The PDK used here is IHP SG13G2 with a modified .lib file: the timing, capacitance and power values were changed, while the .lef, .gds and wire RC files are unchanged. All results below are for the modified .lib, and differ from what the original PDK gives.

`config.mk`:
```
export PLATFORM = ihp-sg13g2
export DESIGN_NAME = fmc_apb_sequencer
export DESIGN_NICKNAME = d
export VERILOG_FILES = /design/src/rtl/fmc_apb_pkg.sv /design/src/rtl/fmc_sync.sv /design/src/rtl/fmc_apb_sequencer.sv
export SDC_FILE = /design/constraint.sdc
export NUM_CORES = 1
export LEC_CHECK = 0
export BUFFER_PORTS_ARGS = -buffer_cell sg13g2_buf_2
export CAP_MARGIN = 30
export CORE_MARGIN = 20
export CORE_UTILIZATION = 51
export CTS_CLUSTER_DIAMETER = 150
export DETAILED_ROUTE_END_ITERATION = 7
export LIB_FILES = /design/modified/sg13g2_stdcell_typ_1p20V_25C.lib
export PLACE_DENSITY_LB_ADDON = 0.15
export SLEW_MARGIN = 20
export SYNTH_ARGS = -nofsm -noshare
export SYNTH_HDL_FRONTEND = slang
export SYNTH_SLANG_ARGS = --single-unit
```
`constraint.sdc`:
```
create_clock -name clk -period 1 [get_ports clk]
set_input_delay 0.15 -clock clk [delete_from_list [all_inputs] [get_ports clk]]
set_output_delay 0.15 -clock clk [all_outputs]
set_load 0.02 [all_outputs]
```
`src/rtl/fmc_apb_pkg.sv`:
```
// fmc_apb_pkg: shared FSM state type and constants for the FMC-to-APB sequencer
package fmc_apb_pkg;
  typedef enum logic [1:0] {IDLE, SETUP, ACCESS, HOLD} state_t;
  localparam logic [31:0] DEAD_BEEF = 32'hDEAD_BEEF;
  localparam logic [31:0] APB_BASE_DEFAULT = 32'h4000_0000;
endpackage

```
`src/rtl/fmc_sync.sv`:
```
// fmc_sync: 2-flop synchronizer for an active-low strobe, resets to the inactive level
module fmc_sync (
  input  logic clk,
  input  logic reset,
  input  logic d,
  output logic q
);
  logic m;
  always_ff @(posedge clk)
    if (reset) {q, m} <= 2'b11;
    else {q, m} <= {m, d};
endmodule

```
`src/rtl/fmc_apb_sequencer.sv`:
```
// fmc_apb_sequencer: turns asynchronous FMC strobes into single APB transfers with wait and timeout
module fmc_apb_sequencer
  import fmc_apb_pkg::*;
#(
  parameter int          ADDR_W   = 26,
  parameter int          DATA_W   = 32,
  parameter logic [31:0] APB_BASE = APB_BASE_DEFAULT,
  parameter int          TIMEOUT  = 255
) (
  input  logic              clk,
  input  logic              reset,
  input  logic [ADDR_W-1:0] io_fmc_A,
  input  logic [DATA_W-1:0] io_fmc_D_in,
  output logic [DATA_W-1:0] io_fmc_D_out,
  output logic              io_fmc_D_oe,
  input  logic              io_fmc_NE,
  input  logic              io_fmc_NOE,
  input  logic              io_fmc_NWE,
  output logic              io_fmc_NWAIT,
  output logic [31:0]       io_apb_PADDR,
  output logic              io_apb_PSEL,
  output logic              io_apb_PENABLE,
  output logic              io_apb_PWRITE,
  output logic [DATA_W-1:0] io_apb_PWDATA,
  output logic [3:0]        io_apb_PSTRB,
  output logic [2:0]        io_apb_PPROT,
  input  logic [DATA_W-1:0] io_apb_PRDATA,
  input  logic              io_apb_PREADY,
  input  logic              io_apb_PSLVERR,
  output logic              busy,
  output logic              err,
  input  logic              err_clr
);
  localparam logic [9:0] LAST = 10'(TIMEOUT - 1);
  state_t state;
  logic ne_s, noe_s, nwe_s;
  logic [9:0] cnt;
  logic [DATA_W-1:0] rdata;
  logic start, dual, done, tmo, err_set;
  fmc_sync u_ne  (.clk(clk), .reset(reset), .d(io_fmc_NE),  .q(ne_s));
  fmc_sync u_noe (.clk(clk), .reset(reset), .d(io_fmc_NOE), .q(noe_s));
  fmc_sync u_nwe (.clk(clk), .reset(reset), .d(io_fmc_NWE), .q(nwe_s));
  always_comb begin
    start   = state == IDLE && !ne_s && (noe_s ^ nwe_s);
    dual    = state == IDLE && !ne_s && !noe_s && !nwe_s;
    done    = state == ACCESS && io_apb_PREADY;
    tmo     = state == ACCESS && !io_apb_PREADY && cnt == LAST;
    err_set = dual || tmo || (done && io_apb_PSLVERR);
  end
  assign busy         = state != IDLE;
  assign io_apb_PPROT = 3'b000;
  assign io_fmc_D_out = rdata;
  assign io_fmc_D_oe  = state == HOLD && !io_apb_PWRITE && !noe_s;
  // PWRITE doubles as the latched direction (1 = write, i.e. NWE was the active strobe)
  always_ff @(posedge clk)
    if (reset) begin
      state          <= IDLE;
      io_apb_PSEL    <= 1'b0;
      io_apb_PENABLE <= 1'b0;
      io_apb_PWRITE  <= 1'b0;
      io_apb_PADDR   <= '0;
      io_apb_PWDATA  <= '0;
      io_apb_PSTRB   <= '0;
      io_fmc_NWAIT   <= 1'b1;
      rdata          <= '0;
      cnt            <= '0;
      err            <= 1'b0;
    end else begin
      err <= err_set | (err & ~err_clr);
      case (state)
        IDLE:
          if (start) begin
            state         <= SETUP;
            io_apb_PSEL   <= 1'b1;
            io_fmc_NWAIT  <= 1'b0;
            io_apb_PWRITE <= noe_s;
            io_apb_PADDR  <= APB_BASE | 32'({io_fmc_A, 2'b00});
            io_apb_PSTRB  <= noe_s ? 4'hF : 4'h0;
            if (noe_s) io_apb_PWDATA <= io_fmc_D_in;
          end else if (dual) begin
            state         <= HOLD;
            io_apb_PWRITE <= 1'b0;
            rdata         <= '0;
          end
        SETUP: begin
          state          <= ACCESS;
          io_apb_PENABLE <= 1'b1;
          cnt            <= '0;
        end
        ACCESS:
          if (done || tmo) begin
            state          <= HOLD;
            io_apb_PSEL    <= 1'b0;
            io_apb_PENABLE <= 1'b0;
            io_fmc_NWAIT   <= 1'b1;
            if (!io_apb_PWRITE) rdata <= done ? io_apb_PRDATA : DATA_W'(DEAD_BEEF);
          end else cnt <= cnt + 10'd1;
        HOLD: if (ne_s) state <= IDLE;
        default: state <= IDLE;
      endcase
    end
endmodule

```
`ihp-sg13g2_excerpts/config.mk`:
```
# Excerpt of ihp-sg13g2/config.mk
# The design's config.mk overrides what is set with ?=.
export DONT_USE_CELLS += \
sg13g2_lgcp_1 \
sg13g2_sighold \
sg13g2_slgcp_1 \
sg13g2_dfrbp_2
export IO_PLACER_V ?= Metal2
export IO_PLACER_H ?= Metal3
export MIN_ROUTING_LAYER    ?= Metal2
export MAX_ROUTING_LAYER    ?= Metal5
```
`ihp-sg13g2_excerpts/tech.lef`:
```
# Excerpt of ihp-sg13g2/lef/sg13g2_tech.lef
LAYER Metal1
  TYPE ROUTING ;
  DIRECTION HORIZONTAL ;
  PITCH 0.42 ;
  WIDTH 0.16 ;
END Metal1
LAYER Metal2
  TYPE ROUTING ;
  DIRECTION VERTICAL ;
  PITCH 0.48 ;
  WIDTH 0.20 ;
END Metal2
LAYER Metal3
  TYPE ROUTING ;
  DIRECTION HORIZONTAL ;
  PITCH 0.42 ;
  WIDTH 0.20 ;
END Metal3
LAYER Metal4
  TYPE ROUTING ;
  DIRECTION VERTICAL ;
  PITCH 0.48 ;
  WIDTH 0.20 ;
END Metal4
LAYER Metal5
  TYPE ROUTING ;
  DIRECTION HORIZONTAL ;
  PITCH 0.42 ;
  WIDTH 0.20 ;
END Metal5
# Excerpt of ihp-sg13g2/lef/sg13g2_stdcell.lef
SITE CoreSite
  CLASS CORE ;
  SIZE 0.48 BY 3.78 ;
END CoreSite
```
`ihp-sg13g2_excerpts/setRC.tcl`:
```
# Excerpt of ihp-sg13g2/setRC.tcl
# Resistance in kohm and capacitance in pF, per um of wire. Final timing uses extracted values instead.
set_layer_rc -layer Metal2 -resistance 2.53519E-03 -capacitance 1.69121E-04
set_layer_rc -layer Metal3 -resistance 1.54329E-03 -capacitance 1.82832E-04
set_layer_rc -layer Metal4 -resistance 6.31424E-04 -capacitance 1.66454E-04
set_layer_rc -layer Metal5 -resistance 6.84051E-04 -capacitance 8.57431E-05
set_wire_rc -signal -resistance 2.07259E-03 -capacitance 1.73072E-04
set_wire_rc -clock -resistance 2.48603E-03 -capacitance 1.44812E-04
```
`ihp-sg13g2_excerpts/modified/cells.lib`:
```
/* modified .lib (not the original values) */
/* An excerpt, not the whole library; the values are the modified ones that the flow read. Cells:
   for some kinds of gate, the type with the most total area after synthesis. Some cells of the
   worst setup path after synthesis are included. Delay tables are given for some arcs of that path,
   cut to the rows and columns near its slews and loads. Where several tables fit an arc's edges,
   the slowest sets its delay; tables that set no delay on this path are left out. Further tables
   are examples, with their first few index points only. Everything else is left out. */
/* /design/modified/sg13g2_stdcell_typ_1p20V_25C.lib (modified) */
library (sg13g2_stdcell_typ_1p20V_25C) {
  delay_model : table_lookup;
  capacitive_load_unit (1,pf);
  leakage_power_unit : "1pW";
  time_unit : "1ns";
  voltage_unit : "1V";
  nom_voltage : 1.2;
  power_lut_template (POWER_7x7ds1) {
    variable_1 : input_transition_time;
    variable_2 : total_output_net_capacitance;
  }
  lu_table_template (TIMING_DELAY_7x7ds1) {
    variable_1 : input_net_transition;
    variable_2 : total_output_net_capacitance;
  }
  power_lut_template (passive_POWER_7x1ds1) {
    variable_1 : input_transition_time;
  }
  cell (sg13g2_a21o_1) {
    area : 12.7008;
    pin (X) {
      direction : "output";
      function : "((A1*A2)+B1)";
      timing () {
        related_pin : "A2";
        timing_sense : positive_unate;
        timing_type : combinational;
        when : "!B1";
        cell_fall (TIMING_DELAY_7x7ds1) {
          index_1 ("0.0186, 0.0966");
          index_2 ("0.001, 0.0234");
          values ( \
            "0.0633484, 0.103971", \
            "0.0830365, 0.124073" \
          );
        }
      }
    }
    pin (A1) {
      direction : "input";
      capacitance : 0.00301651;
    }
    pin (A2) {
      direction : "input";
      capacitance : 0.00311615;
    }
    pin (B1) {
      direction : "input";
      capacitance : 0.00292111;
    }
  }
  cell (sg13g2_a21oi_1) {
    area : 9.072;
    cell_leakage_power : 146.531;
    pin (Y) {
      direction : "output";
      function : "!((A1*A2)+B1)";
      internal_power () {
        related_pin : "B1";
        rise_power (POWER_7x7ds1) {
          index_1 ("0.0186, 0.0966, 0.174");
          index_2 ("0.001, 0.0234, 0.039");
          values ( \
            "0.00136696, 0.0016397, 0.00161454", \
            "0.00133073, 0.00148801, 0.00151728", \
            "0.0014246, 0.00144134, 0.00147762" \
          );
        }
      }
    }
    pin (A1) {
      direction : "input";
      capacitance : 0.00334545;
    }
    pin (A2) {
      direction : "input";
      capacitance : 0.00338493;
    }
    pin (B1) {
      direction : "input";
      capacitance : 0.0031949;
    }
  }
  cell (sg13g2_and2_1) {
    area : 9.072;
    cell_leakage_power : 138.986;
    pin (X) {
      direction : "output";
      function : "(A*B)";
      timing () {
        related_pin : "B";
        timing_sense : positive_unate;
        timing_type : combinational;
        cell_fall (TIMING_DELAY_7x7ds1) {
          index_1 ("0.0186, 0.0966");
          index_2 ("0.001, 0.0234");
          values ( \
            "0.0362524, 0.0695993", \
            "0.0574459, 0.09146" \
          );
        }
      }
    }
    pin (A) {
      direction : "input";
      capacitance : 0.00249171;
    }
    pin (B) {
      direction : "input";
      capacitance : 0.0024854;
    }
  }
  cell (sg13g2_buf_1) {
    area : 7.2576;
    cell_leakage_power : 193.055;
    pin (X) {
      direction : "output";
      function : "A";
    }
    pin (A) {
      direction : "input";
      capacitance : 0.00239919;
    }
  }
  cell (sg13g2_buf_4) {
    area : 14.5152;
    pin (X) {
      direction : "output";
      function : "A";
      timing () {
        related_pin : "A";
        timing_sense : positive_unate;
        timing_type : combinational;
        cell_fall (TIMING_DELAY_7x7ds1) {
          index_1 ("0.0186, 0.0966, 0.174");
          index_2 ("0.001, 0.0936, 0.156");
          values ( \
            "0.0549512, 0.111448, 0.142612", \
            "0.0878637, 0.145248, 0.17655", \
            "0.109582, 0.168802, 0.200076" \
          );
        }
      }
    }
    pin (A) {
      direction : "input";
      capacitance : 0.00392428;
    }
  }
  cell (sg13g2_dfrbpq_1) {
    area : 48.9888;
    cell_leakage_power : 444.149;
    pin (Q) {
      direction : "output";
      function : "IQ";
      timing () {
        related_pin : "CLK";
        timing_sense : non_unate;
        timing_type : rising_edge;
        cell_rise (TIMING_DELAY_7x7ds1) {
          index_1 ("0.0186, 0.0966, 0.174");
          index_2 ("0.001, 0.0234");
          values ( \
            "0.101603, 0.144011", \
            "0.126024, 0.168806", \
            "0.142709, 0.185413" \
          );
        }
      }
    }
    pin (CLK) {
      direction : "input";
      capacitance : 0.00301895;
      internal_power () {
        rise_power (passive_POWER_7x1ds1) {
          index_1 ("0.0186, 0.0966, 0.174");
          values ( \
            "0.00784323, 0.00756895, 0.0075877" \
          );
        }
      }
    }
    pin (D) {
      direction : "input";
      capacitance : 0.00154739;
    }
    pin (RESET_B) {
      direction : "input";
      capacitance : 0.00554446;
    }
    ff (IQ,IQN) {
      clear : "RESET_B'";
      clocked_on : "CLK";
      next_state : "D";
    }
  }
  cell (sg13g2_inv_1) {
    area : 5.4432;
    cell_leakage_power : 82.5342;
    pin (Y) {
      direction : "output";
      function : "!(A)";
      timing () {
        related_pin : "A";
        timing_sense : negative_unate;
        timing_type : combinational;
        cell_rise (TIMING_DELAY_7x7ds1) {
          index_1 ("0.0186, 0.0966, 0.174");
          index_2 ("0.001, 0.0234");
          values ( \
            "0.0123388, 0.0509381", \
            "0.0239, 0.0764274", \
            "0.0296756, 0.096618" \
          );
        }
      }
    }
    pin (A) {
      direction : "input";
      capacitance : 0.00212191;
    }
  }
  cell (sg13g2_mux2_1) {
    area : 18.144;
    cell_leakage_power : 280.826;
    pin (X) {
      direction : "output";
      function : "(!S*A0)+(S*A1)";
      timing () {
        related_pin : "A0";
        timing_sense : positive_unate;
        timing_type : combinational;
        cell_rise (TIMING_DELAY_7x7ds1) {
          index_1 ("0.0186, 0.0966, 0.174");
          index_2 ("0.001, 0.0234, 0.039");
          values ( \
            "0.0443246, 0.0839456, 0.10885", \
            "0.0642493, 0.104057, 0.129016", \
            "0.0778078, 0.118117, 0.143155" \
          );
        }
      }
    }
    pin (A0) {
      direction : "input";
      capacitance : 0.00275274;
    }
    pin (A1) {
      direction : "input";
      capacitance : 0.00285576;
    }
    pin (S) {
      direction : "input";
      capacitance : 0.00499981;
    }
  }
  cell (sg13g2_nand2_1) {
    area : 7.2576;
    cell_leakage_power : 109.682;
    pin (Y) {
      direction : "output";
      function : "!(A*B)";
      internal_power () {
        related_pin : "B";
        rise_power (POWER_7x7ds1) {
          index_1 ("0.0186, 0.0966, 0.174");
          index_2 ("0.001, 0.0234, 0.039");
          values ( \
            "0.00107416, 0.00115541, 0.00114182", \
            "0.000990158, 0.00108045, 0.00108331", \
            "0.00105422, 0.00104649, 0.00106692" \
          );
        }
      }
    }
    pin (A) {
      direction : "input";
      capacitance : 0.00268391;
    }
    pin (B) {
      direction : "input";
      capacitance : 0.00276965;
    }
  }
  cell (sg13g2_nand4_1) {
    area : 10.8864;
    pin (Y) {
      direction : "output";
      function : "!(A*B*C*D)";
      timing () {
        related_pin : "C";
        timing_sense : negative_unate;
        timing_type : combinational;
        cell_fall (TIMING_DELAY_7x7ds1) {
          index_1 ("0.0186, 0.0966");
          index_2 ("0.001, 0.0234, 0.039");
          values ( \
            "0.0673112, 0.218547, 0.322678", \
            "0.089114, 0.244037, 0.348522" \
          );
        }
      }
    }
    pin (A) {
      direction : "input";
      capacitance : 0.00267006;
    }
    pin (B) {
      direction : "input";
      capacitance : 0.00279962;
    }
    pin (C) {
      direction : "input";
      capacitance : 0.00281704;
    }
    pin (D) {
      direction : "input";
      capacitance : 0.00278939;
    }
  }
  cell (sg13g2_nor2_1) {
    area : 7.2576;
    cell_leakage_power : 100.337;
    pin (Y) {
      direction : "output";
      function : "!(A+B)";
    }
    pin (A) {
      direction : "input";
      capacitance : 0.00261498;
    }
    pin (B) {
      direction : "input";
      capacitance : 0.00251039;
    }
  }
  cell (sg13g2_nor4_2) {
    area : 21.7728;
    pin (Y) {
      direction : "output";
      function : "!(A+B+C+D)";
      timing () {
        related_pin : "B";
        timing_sense : negative_unate;
        timing_type : combinational;
        cell_rise (TIMING_DELAY_7x7ds1) {
          index_1 ("0.0186, 0.0966, 0.174");
          index_2 ("0.001, 0.0468, 0.078");
          values ( \
            "0.0691613, 0.247786, 0.36772", \
            "0.0856518, 0.26514, 0.385314", \
            "0.0963846, 0.278942, 0.39937" \
          );
        }
      }
    }
    pin (A) {
      direction : "input";
      capacitance : 0.00495264;
    }
    pin (B) {
      direction : "input";
      capacitance : 0.00491676;
    }
    pin (C) {
      direction : "input";
      capacitance : 0.00487797;
    }
    pin (D) {
      direction : "input";
      capacitance : 0.00475921;
    }
  }
  cell (sg13g2_o21ai_1) {
    area : 9.072;
    cell_leakage_power : 195.026;
    pin (Y) {
      direction : "output";
      function : "!((A1+A2)*B1)";
      timing () {
        related_pin : "A1";
        timing_sense : negative_unate;
        timing_type : combinational;
        cell_fall (TIMING_DELAY_7x7ds1) {
          index_1 ("0.0966, 0.174, 0.3294");
          index_2 ("0.001, 0.0234, 0.039");
          values ( \
            "0.0607661, 0.146541, 0.20064", \
            "0.0746054, 0.171227, 0.227464", \
            "0.0925201, 0.211276, 0.273859" \
          );
        }
      }
    }
    pin (A1) {
      direction : "input";
      capacitance : 0.00266352;
    }
    pin (A2) {
      direction : "input";
      capacitance : 0.00263907;
    }
    pin (B1) {
      direction : "input";
      capacitance : 0.00253561;
    }
  }
  cell (sg13g2_or2_1) {
    area : 9.072;
    cell_leakage_power : 197.619;
    pin (X) {
      direction : "output";
      function : "(A+B)";
      timing () {
        related_pin : "A";
        timing_sense : positive_unate;
        timing_type : combinational;
        cell_rise (TIMING_DELAY_7x7ds1) {
          index_1 ("0.0186, 0.0966");
          index_2 ("0.001, 0.0234, 0.039");
          values ( \
            "0.0496027, 0.10766, 0.145881", \
            "0.0823068, 0.140825, 0.179092" \
          );
        }
      }
    }
    pin (A) {
      direction : "input";
      capacitance : 0.00278969;
    }
    pin (B) {
      direction : "input";
      capacitance : 0.00259575;
    }
  }
  cell (sg13g2_tiehi) {
    area : 7.2576;
    cell_leakage_power : 94.6477;
    pin (L_HI) {
      direction : "output";
      function : "1";
    }
  }
  cell (sg13g2_xnor2_1) {
    area : 14.5152;
    cell_leakage_power : 186.976;
    pin (Y) {
      direction : "output";
      function : "!(A^B)";
      timing () {
        related_pin : "A";
        timing_sense : non_unate;
        timing_type : combinational;
        cell_rise (TIMING_DELAY_7x7ds1) {
          index_1 ("0.0186, 0.0966");
          index_2 ("0.001, 0.0234, 0.039");
          values ( \
            "0.0271981, 0.0932075, 0.138174", \
            "0.0409689, 0.109291, 0.15444" \
          );
        }
      }
    }
    pin (A) {
      direction : "input";
      capacitance : 0.00505961;
    }
    pin (B) {
      direction : "input";
      capacitance : 0.00457948;
    }
  }
}
```
The following results are with the modified .lib, not the original.
The excerpt's cells in the synthesized netlist
cells by type
  library cell      count  area (sq um)
  dfrbpq_1          115    5633.7
  nand2_1           125    907.2
  a21oi_1           71     644.1
  nor2_1            65     471.7
  buf_1             35     254.0
  a21o_1            11     139.7
  xnor2_1           7      101.6
  and2_1            11     99.8
  o21ai_1           11     99.8
  or2_1             9      81.6
  buf_4             4      58.1
  inv_1             10     54.4
  nor4_2            1      21.8
  mux2_1            1      18.1
  nand4_1           1      10.9
  tiehi             1      7.3
  other types (14)  96     1006.1
  total             574    9610.0

Worst setup path after synthesis, arc by arc
No wires, ideal clock.

launch
  path kind = reg-to-reg
  launch clock arrival = 0.0000 ns

arcs
  library cell  pins      edges         input transition (ns)  load (pF)  arc delay (ns)  arrival at the output (ns)
  dfrbpq_1      CLK -> Q  rise -> rise  0.0000                 0.0102     0.1131          0.1131
  nand4_1       C -> Y    rise -> fall  0.0340                 0.0153     0.1685          0.2816
  nor4_2        B -> Y    fall -> rise  0.1706                 0.0114     0.1374          0.4190
  o21ai_1       A1 -> Y   rise -> fall  0.1068                 0.0038     0.0733          0.4923
  buf_4         A -> X    fall -> fall  0.0425                 0.0235     0.0788          0.5711
  and2_1        B -> X    fall -> fall  0.0294                 0.0089     0.0510          0.6221
  buf_8         A -> X    fall -> fall  0.0228                 0.0245     0.0645          0.6866
  a21o_1        A2 -> X   fall -> fall  0.0219                 0.0016     0.0652          0.7518

at the end point
  data arrival time = 0.7518 ns
  data required time = 0.9247 ns
  slack = 0.1729 ns

The following results are with the modified .lib, not the original.
==> reports/qor.txt <==
H-tree levels - 5
Crit-path max FO - 8
Post-Route WL - 27.6 mm
Layout Nets - 1148
RSZ-0062 raised after global routing - no
CTS buffer count - 49
Cell-internal power - 6.06 mW
Switching share of power - 0.233
Root Driver - buf_4
Number of synthesized register bits - 115
Area Overhead vs Synth - 55.9%
Detail Route Antenna Nets - 0
Die Wd - 177 um
Cells after Synth - 574
GRT Resource Usage Total - 0.116
Max-fanout violation count - 1
Synth warn - 1
Setup TNS - 0 ps
Simple-gate share of the synthesized area - 0.217
Final Wtd Congestion - 0.607
Vias - 5685
Vias in the first global route - 5785
Via density - 5.36
Critical path required time - 1300 ps
Global route overflow - 0
IO Pins - 208
Crit path DAT - 1250 ps
Clk sink count - 115
Core Area - 0.0181 mm^2
Final std cells w/o fill - 1061
Routed len/inst - 26.0 um
Sequential power share - 0.564
Largest net degree at the start of global routing - 17
Final hold violations - 0
Synth cell types - 30
# diodes - 0
Detail Route Metal3 WL - 10.4 mm
Die Ht - 177 um
Failing checks - max-fanout violations
Compound-Gate Fraction of Synth Area - 0.121
Max VDD drop - 11.1 mV
Startpoint types - flip-flop
Initial core utilization - 0.531
Post-route minimum period - 952 ps
Post-Syn Area - 0.00961 mm^2
XOR/XNOR Fraction of Synth Area - 0.0121
Post-DP HPWL - 18.4 mm
Syn avg cell area - 16.7 um^2
DP Cell Count - 901
Maximum clock rate - 1050 MHz
Max-slew violations - 0
Num rows - 35
Clock Power Share - 0.370
Comb pwr share - 0.066
First-pass GRT wire length - 40.9 mm
Metal4 routed WL - 1.58 mm
Iteration-0 DRC Markers - 388
Min-delay worst type - in -> reg
PortBufs - 199
Final setup viols - 0
Part of the Yosys area used for sequential elements - 0.586
Status - complete, but fails checks
LEAKAGE - 485 nW
Worst skew pair latency - 380 ps
Slew at the pin closest to its max-slew limit - 291 ps
PwrDens - 527 mW/mm^2
Die area - 0.0314 mm^2
Clock transition at the registers of the reported paths - 30 ps
Fin Clk Skew - 11.4 ps
Crit path kind - reg -> reg
Initial antenna violation count - 0
Drt pass-1 iters - 4
Rel. slew slack - 0.884
Metal2 Routed Length - 15.6 mm
Crit. End Element - flip-flop
Clk buf depth - 3
MaxCap Viol Count - 0
Period utilisation layout - 0.952
# Taps - 0
CTS tree - done
Share of layout cells above drive strength 1 - 0.276
Switch Pwr - 1.84 mW
Largest family of logic cells by synthesized area - simple AND/OR/NAND/NOR gates
Final core utilization - 0.828
Multiplexer share of the synthesized area - 0.00189
Post-route DRC violation count - 0
## registers in the layout (all words and copies together) (netlist names)
signal,count
io_apb_PWRITE,1
io_apb_PSTRB,1
u_ne.m,1
io_apb_PENABLE,1
u_nwe.m,1
u_noe.m,1
io_apb_PSEL,1
io_apb_PADDR,27
u_noe.q,1
err,1
io_apb_PWDATA,32
u_ne.q,1
cnt,10
u_nwe.q,1
io_fmc_NWAIT,1
io_fmc_D_out,32
state,2
## cells in the final DEF, fill, tap and decap left out, types with 2 or more instances in the layout
cell / instances
buf_4: 35
tiehi: 115
dfrbpq_2: 2
nand3_1: 3
tielo: 8
nand2_1: 123
and2_1: 10
nor4_1: 5
a21o_1: 11
buf_2: 222
xnor2_1: 7
or2_1: 9
a22oi_1: 24
nor2_1: 65
dlygate4sd3_1: 93
o21ai_1: 11
dfrbpq_1: 113
nand2_2: 2
buf_8: 26
nand2b_1: 4
inv_1: 8
nor3_1: 32
a21oi_1: 71
buf_1: 47
nand3b_1: 2
## power by group through the flow
stage                     Combinational [mW]  Sequential [mW]  Clock (mW)
after global placement                 0.337             4.49           0
after global routing                   0.577             4.45        3.19
after floorplan                        0.187             4.50           0
after detailed placement               0.346             4.49           0
final                                  0.525             4.45        2.92
after CTS                              0.487             4.45        2.93
## worst paths after layout
kind / start / depth (start not counted) / slack [ps] / to
worst max-delay path: state[0] / 7 / 50 / io_apb_PWDATA[24]
worst min-delay path: io_apb_PRDATA[27] / 5 / 20 / io_fmc_D_out[27]
worst max register to register: state[0] / 7 / 50 / io_apb_PWDATA[24]
worst min register to register: io_apb_PADDR[30] / 2 / 190 / io_apb_PADDR[30]
## metrics by stage
stage                     hold slack [ps]  cell area [um^2]  total power, mW  setup WS, ps
after global placement                173             12300             4.83           104
after CTS                           0.243             14900             7.87         0.342
after global routing                 4.42             15000             8.22          1.95
after detailed placement              182             12300             4.84          57.4
after floorplan                       174             10500             4.69           173
final                                21.3             15000             7.90          47.5
## area by class of cell
cell class,instances,area [um^2]
clock buffers,62,974
fillers,668,3120
inverters,10,61.7
multi-input cells,390,3400
flip-flops and latches,115,5640
tie cells,123,893
repair buffers,361,4020
## cell families (layout without fill, tap and decap cells)
logic type,count (synthesis),after routing
buf+inv,67,433
compound gates,118,118
flops,115,115
simple gates,263,263
mux,1,1
xor+xnor,8,8
other cells,2,123
## cell usage after synthesis (all sizes together)
library cell	count	area, um^2
a21o	11	140
a21oi	71	644
a221oi	1	14.5
a22oi	24	260
and2	11	99.8
buf	57	533
dfrbpq	115	5630
inv	10	54.4
mux2	1	18.1
nand2	125	907
nand2b	5	45.4
nand3	3	27.2
nand3b	2	25.4
nand4	1	10.9
nor2	65	472
nor2b	1	9.07
nor3	33	299
nor4	6	76.2
o21ai	11	99.8
or2	9	81.6
or3	1	12.7
or4	1	14.5
tiehi	1	7.26
tielo	1	7.26
xnor2	7	102
xor2	1	14.5
## worst max-delay path, cell delays in order (launching register included)
cell and delay [ps]:
dfrbpq_2 130, buf_2 100, or3_1 180, nor2_1 80
nand2_2 130, buf_1 160, nand2_1 60, a21oi_1 50
## per-layer routing
layer,GRT usage,part of all wire
Metal5,0,0.0012
Metal4,0.00697,0.057
Metal3,0.157,0.38
Metal2,0.323,0.56
## repair_timing
action,in CTS,in global routing
endpoints found under the setup margin,2,35
endpoints found under the hold margin,93,0
resized for setup,12,12
hold buffers,93,0
setup buffers,1,4
pin swaps,0,3
(Power assumes the default switching activity.)
